<file path="src/rtl/lzs_pkg.sv">
// rtl/lzs_pkg.sv - shared widths, FSM encoding and width clamp for the token packer
package lzs_pkg;

    localparam int OUT_W  = 64;
    localparam int TOK_W  = 13;
    localparam int WID_W  = 4;
    localparam int BCNT_W = 6;

    typedef enum logic [1:0] {
        ST_RUN   = 2'd0,
        ST_FLUSH = 2'd1,
        ST_DRAIN = 2'd2,
        ST_DONE  = 2'd3
    } state_t;

    // widths above the token maximum are treated as the maximum
    function automatic logic [WID_W-1:0] clamp_width(input logic [WID_W-1:0] w);
        return (w > WID_W'(TOK_W)) ? WID_W'(TOK_W) : w;
    endfunction

endpackage

</file>
<file path="src/rtl/encode_shift.sv">
// rtl/encode_shift.sv - combinational merge of a right-aligned token behind the accumulator bits
module encode_shift #(
    parameter int OUT_W = 64,
    parameter int TOK_W = 13
) (
    input  logic [OUT_W-1:0] acc,
    input  logic [5:0]       bcnt,
    input  logic [TOK_W-1:0] tok,
    input  logic [3:0]       width,
    output logic [OUT_W-1:0] hi,
    output logic [OUT_W-1:0] lo,
    output logic [6:0]       total
);

    logic [TOK_W-1:0]   tok_m;
    logic [7:0]         sh;
    logic [2*OUT_W-1:0] placed;
    logic [2*OUT_W-1:0] merged;

    // mask the token to its width, then drop it just behind the last valid accumulator bit;
    // hi is the first 64 bits of the stream, lo holds any overflow, MSB-aligned
    always_comb begin
        tok_m  = tok & ((TOK_W'(1) << width) - TOK_W'(1));
        total  = {1'b0, bcnt} + {3'b000, width};
        sh     = 8'd128 - {1'b0, total};
        placed = {{(2*OUT_W-TOK_W){1'b0}}, tok_m} << sh;
        merged = {acc, {OUT_W{1'b0}}} | placed;
        hi     = merged[2*OUT_W-1:OUT_W];
        lo     = merged[OUT_W-1:0];
    end

endmodule

</file>
<file path="src/rtl/encode_out.sv">
// rtl/encode_out.sv - packs variable-width tokens MSB-first into 64-bit words; ENCODE_OUT_STAT_EN adds out_bits counter
module encode_out #(
    parameter int OUT_W = lzs_pkg::OUT_W,
    parameter int TOK_W = lzs_pkg::TOK_W
) (
    input  logic             clk,
    input  logic             rst,
    input  logic [TOK_W-1:0] token_data,
    input  logic [3:0]       token_width,
    input  logic             token_valid,
    input  logic             token_last,
    output logic             token_ack,
    input  logic             fo_full,
    output logic [OUT_W-1:0] fo_data,
    output logic             fo_wen,
    output logic             done_o
`ifdef ENCODE_OUT_STAT_EN
    ,
    output logic [31:0]      out_bits
`endif
);

    import lzs_pkg::*;

    state_t           state;
    state_t           state_nxt;
    logic [OUT_W-1:0] acc;
    logic [5:0]       bcnt;
    logic             pend;
    logic [3:0]       width_c;
    logic [OUT_W-1:0] m_hi;
    logic [OUT_W-1:0] m_lo;
    logic [6:0]       total;
    logic             in_run;
    logic             accept;
    logic             out_free;
    logic             load_flush;
    logic             load;

    assign width_c    = clamp_width(token_width);
    assign out_free   = !pend || !fo_full;
    assign fo_wen     = pend && !fo_full;
    assign token_ack  = rst && token_valid && in_run && out_free;
    assign accept     = token_ack;
    assign load_flush = (state == ST_FLUSH) && out_free && (bcnt != 6'd0);
    assign load       = (accept && total[6]) || load_flush;

    encode_shift #(
        .OUT_W (OUT_W),
        .TOK_W (TOK_W)
    ) u_shift (
        .acc   (acc),
        .bcnt  (bcnt),
        .tok   (token_data),
        .width (width_c),
        .hi    (m_hi),
        .lo    (m_lo),
        .total (total)
    );

    // state register
    always_ff @(posedge clk or negedge rst) begin
        if (!rst) begin
            state <= ST_RUN;
        end else begin
            state <= state_nxt;
        end
    end

    // next state: flush waits for a free output slot, drain ends once the last word leaves
    always_comb begin
        state_nxt = state;
        case (state)
            ST_RUN:   if (accept && token_last) state_nxt = ST_FLUSH;
            ST_FLUSH: if (out_free)             state_nxt = ST_DRAIN;
            ST_DRAIN: if (out_free)             state_nxt = ST_DONE;
            ST_DONE:                            state_nxt = ST_RUN;
            default:                            state_nxt = ST_RUN;
        endcase
    end

    // state-decoded outputs
    always_comb begin
        in_run = (state == ST_RUN);
        done_o = (state == ST_DONE);
    end

    // accumulator, output word and pending flag; a drain and a reload may share one edge
    always_ff @(posedge clk or negedge rst) begin
        if (!rst) begin
            acc     <= '0;
            bcnt    <= '0;
            pend    <= 1'b0;
            fo_data <= '0;
        end else begin
            if (accept) begin
                bcnt <= total[5:0];
                if (total[6]) begin
                    fo_data <= m_hi;
                    acc     <= m_lo;
                end else begin
                    acc <= m_hi;
                end
            end else if (load_flush) begin
                fo_data <= acc;
                acc     <= '0;
                bcnt    <= '0;
            end else if (done_o) begin
                acc  <= '0;
                bcnt <= '0;
            end
            pend <= load || (pend && !fo_wen);
        end
    end

`ifdef ENCODE_OUT_STAT_EN
    // running count of accepted token bits for the current stream
    always_ff @(posedge clk or negedge rst) begin
        if (!rst) begin
            out_bits <= '0;
        end else if (done_o) begin
            out_bits <= '0;
        end else if (accept) begin
            out_bits <= out_bits + {28'd0, width_c};
        end
    end
`endif

endmodule

</file>
<file path="config.mk">
export PLATFORM = asap7
export DESIGN_NAME = encode_out
export DESIGN_NICKNAME = d
export VERILOG_FILES = /design/src/rtl/lzs_pkg.sv /design/src/rtl/encode_shift.sv /design/src/rtl/encode_out.sv
export SDC_FILE = /design/constraint.sdc
export NUM_CORES = 1
export LEC_CHECK = 0
export BUFFER_PORTS_ARGS = -buffer_cell BUFx2_ASAP7_75t_R
export CORE_MARGIN = 1.2
export CORE_UTILIZATION = 55
export CORNER = BC
export CTS_BUF_LIST = BUFx4_ASAP7_75t_R
export CTS_CLUSTER_DIAMETER = 50
export DETAILED_ROUTE_END_ITERATION = 12
export PLACE_DENSITY = 0.77
export SLEW_MARGIN = 20
export SYNTH_ARGS = -nofsm -noshare
export SYNTH_HDL_FRONTEND = slang
export SYNTH_SLANG_ARGS = --single-unit
</file>
<file path="constraint.sdc">
# times in ps, capacitances in fF
create_clock -name clk -period 425 [get_ports clk]
set_input_delay 21.25 -clock clk [delete_from_list [all_inputs] [get_ports clk]]
set_output_delay 21.25 -clock clk [all_outputs]
set_load 0.5 [all_outputs]
</file>
==> run summary <==
Post-place setup slack: 34.0 ps. The share of synthesized registers carrying an async set or reset was 1.00; the area overhead of the layout relative to synthesis was 13.3%. The number of global-route vias before repair was 8357; the top cell type's share of synthesized area was 0.415.

Using the TritonRoute via totals, the vias-per-cell ratio works out to 7.66. The first global-routing pass estimated 4420 µm of wire. Across the VDD grid, the largest voltage drop is 6.58 mV. The switching power as a share of total power works out to 0.474.

TritonCTS built the clock tree. The logs give 0 for the final-report hold violation count and 2560 MHz for the maximum frequency from static timing analysis. Measured along the x axis, the die boundary spans 17.5 µm. The logs give 0.220 for the sequential power share and 56 for the maximum number of pins on one net before global-route repair.

The main flop type after synthesis is DFFASRHQNx1. For the max-capacitance violation count, the log shows 0. The tree is rooted in a BUFx4. The number of buffers added on ports is 88. The post-synthesis cell type with the largest combined area is DFFASRHQNx1.

The pre-antenna-repair detailed-routing pass consisted of 5 iterations. During I/O placement, the number of pins put on the boundary was 89. The count of yosys warnings during synthesis came out at 1. The clock transition time at the flip-flop clock pins of the worst setup and hold paths is 19 ps.

The worst setup path is launched from a register. The die outline area is 306 µm². After detailed routing, the average wire length per cell comes to 2.29 µm.

Power spread over the standard cell area amounts to 22800 nW/µm². Class of the tightest hold or removal check: in -> async. The highest net fanout along the worst path is 14.

Setup repair after global routing left no endpoint under its margin. Summed over all failing endpoints, the final setup total negative slack is 0 ps. The net switching power of the design was 1530 µW; the number of buffer and inverter stages on the critical path was 2.

The area taken by flip-flops and latches was 51.9 µm². Traced cell by cell, the critical path runs through INVx1 > NAND2x1 > MAJx2 > MAJx2 > FAx1 > OR4x1 > BUFx3 > AND2x2 > OR2x2 > AO32x1 > AO221x1 > OA211x2. By count the netlist is led by DFFASRHQNx1 (137), INVx1 (124), AO21x1 (73).

The clock latency of the later-clocked register in the worst-skew pair is 56 ps, and the total global routing track utilization is 0.113. In this run the remaining antenna-violating nets after routing total 0. The run finished with clean final reports. The placed wire-length estimate after detailed placement came out at 2090 µm. The aggregate global routing overflow was 0; the utilization of the core after routing was 0.636.

The number of buffers on the longest clock path is 2. On the critical path the largest part of the delay comes from simple AND/OR/NAND/NOR gates. The tools report the clock power share as 0.099.

The count of clock tree sinks came out at 137. The internal power of the cells totals 1700 µW. The actual transition at the worst max-transition pin is 173 ps. The antenna cell count came out at 0. The kind of capture point of the worst setup path is a register. The logs give 4 for the number of H-tree levels and 34.8 ps for the smallest setup slack after layout.

The run gives 0 as the post-route DRC violation count. DFFASRHQNx1 is the most common cell in the netlist. The critical path in this run is classified as reg -> reg. The tools report the total CTS buffers as 17. The synthesized area per cell is 0.138 µm². The worst path in the final design needs a cycle of 390 ps, including I/O delays and setup. The combinational fraction of design power was 0.681. Data on the critical path is required at its endpoint by 475 ps.

The y dimension of the die was 17.5 µm. The run gives 125 µm² as the combined area of all synthesized cells. Total of endpoints with negative setup slack in the final report: 0. For the starting density of the core, the log shows 0.561.

The placement row count came out at 55. The total of fill cells in the finished design was 1219; the synthesized netlist cell count was 906. In the detailed route, the total length drawn on M4 is 386 µm.

Among the stages of the critical path, the cell type that occurs most often is MAJx2. On the final layout, the worst clock skew is 4.67 ps. The layout cell share with drive strength beyond 1 was 0.316; the via count was 9500. After synthesis the netlist holds a flip-flop and latch count of 137. The final weighted congestion of routability-driven global placement was 0.676; the area of the multi-input gates was 62.7 µm². The normalized max-slew margin was 0.460.

The routed wire length was 2840 µm. Cell type of the slowest stage on the worst timing path: DFFASRHQNx1. The floorplan step defined a core boundary enclosing 223 µm².

Summed over all cells, the static leakage comes to 0.0698 µW. Counting distinct cell types in the post-synthesis netlist gives 43. After the first detailed-routing iteration, the DRC count stood at 240. The post-route clock period utilization came out at 0.918. After the last flow step, the layout net total stands at 1141.

Delay of the slowest cell on the worst path: 52 ps. For this block, wires on M2 add up to 974 µm. The final max-slew violation count is 0, and the fraction of the yosys area taken by sequential cells is 0.415. Summed over all nets, wire length on M3 after detailed routing comes to 1380 µm. Data on the critical path arrives at its endpoint at 440 ps. In this run, post-CTS repair resized a total of 0 instances.

By area the synthesized netlist is led by DFFASRHQNx1 (42%), OA21x2 (5.7%), AO21x1 (5.1%).
==> stage by stage <==
stage | power [µW] | hold slack (ps) | instances | instance area [µm²]
3_5_place_dp | 2900 | 31.7 | 1201 | 138
5_1_grt | 3330 | 8.15 | 1240 | 142
2_1_floorplan | 2580 | 4.35 | 1042 | 131
3_3_place_gp | 2880 | 31.5 | 1201 | 138
4_1_cts | 3210 | 7.70 | 1240 | 142
6_report | 3230 | 1.08 | 1240 | 142
==> layout by cell type, fill, tap and decap left out, drive strengths merged, types with 12 or more instances in the layout <==
master     Yosys  layout
TIEHI          1     137
OA211         26      26
BUF           62     136
OR3           28      28
NOR2          22      22
AO221         18      18
AO32          28      28
INV          124     136
AND4          12      12
AO21          73      73
OAI21         12      12
AND2          53      53
DFFASRHQN    137     137
OAI22         13      13
OR2           20      20
OA21          70      70
NAND2         64      64
AND3          52      52
AOI21         15      15
==> worst paths after layout <==
kind / start / end / cells after the start / slack [ps]
max reg2reg: bcnt[0]$_DFFE_PN0P_ / acc[2]$_DFFE_PN0P_ / 12 / 35
min: rst / fo_data[53]$_DFFE_PN0P_ / 3 / 1
min in group clk: fo_full / pend$_DFF_PN0_ / 5 / 10
min reg2reg: fo_data[33]$_DFFE_PN0P_ / fo_data[33]$_DFFE_PN0P_ / 1 / 39
max: bcnt[0]$_DFFE_PN0P_ / acc[2]$_DFFE_PN0P_ / 12 / 35
max in group asynchronous: rst / acc[18]$_DFFE_PN0P_ / 3 / 365
==> registers in the layout, summed over array words and instances (netlist names) <==
signal / cells
acc: 64
state: 2
pend: 1
fo_data: 64
bcnt: 6
==> power by group through the flow <==
stage / registers, µW / logic [µW] / clock network [µW]
5_1_grt: 718 / 2280 / 335
2_1_floorplan: 713 / 1870 / 0
6_report: 710 / 2200 / 320
3_3_place_gp: 720 / 2160 / 0
4_1_cts: 711 / 2180 / 320
3_5_place_dp: 723 / 2170 / 0
==> per-layer routing <==
metal,GRT usage,vias to the layer above,part of all wire
M1,-,3442,-
M4,0.0306,100,0.14
M3,0.224,806,0.49
M7,0,-,0
M2,0.269,5152,0.34
M5,0.0281,0,0.034
M6,0,0,0
==> logic make-up after synthesis <==
logic type | synth area share
simple gates | 0.193
fa+ha+maj | 0.00536
xor+xnor | 0.0143
flops | 0.415
buf+inv | 0.0837
other cells | 0.000350
compound gates | 0.288
==> timing repair <==
item                                   4_1_cts  5_1_grt
endpoints found under the hold margin       31        0
hold buffers                                 7        0
setup buffers                                0        0
==> tightest hold or removal path, delay by kind of cell <==
family	cells	cell delay, ps
buf+inv	3	62
==> layout make-up <==
| class | instances | share of cell area |
|---|---|---|
| Multi-Input combinational cell | 582 | 0.442 |
| Sequential cell | 137 | 0.366 |
| Timing Repair Buffer | 118 | 0.0644 |
| Tie cell | 137 | 0.0423 |
| Inverter | 124 | 0.0383 |
| Tap cell | 110 | 0.0226 |
| Clock buffer | 18 | 0.0130 |
| Clock inverter | 14 | 0.0112 |
No activity file was read; power rests on OpenSTA's default activity.
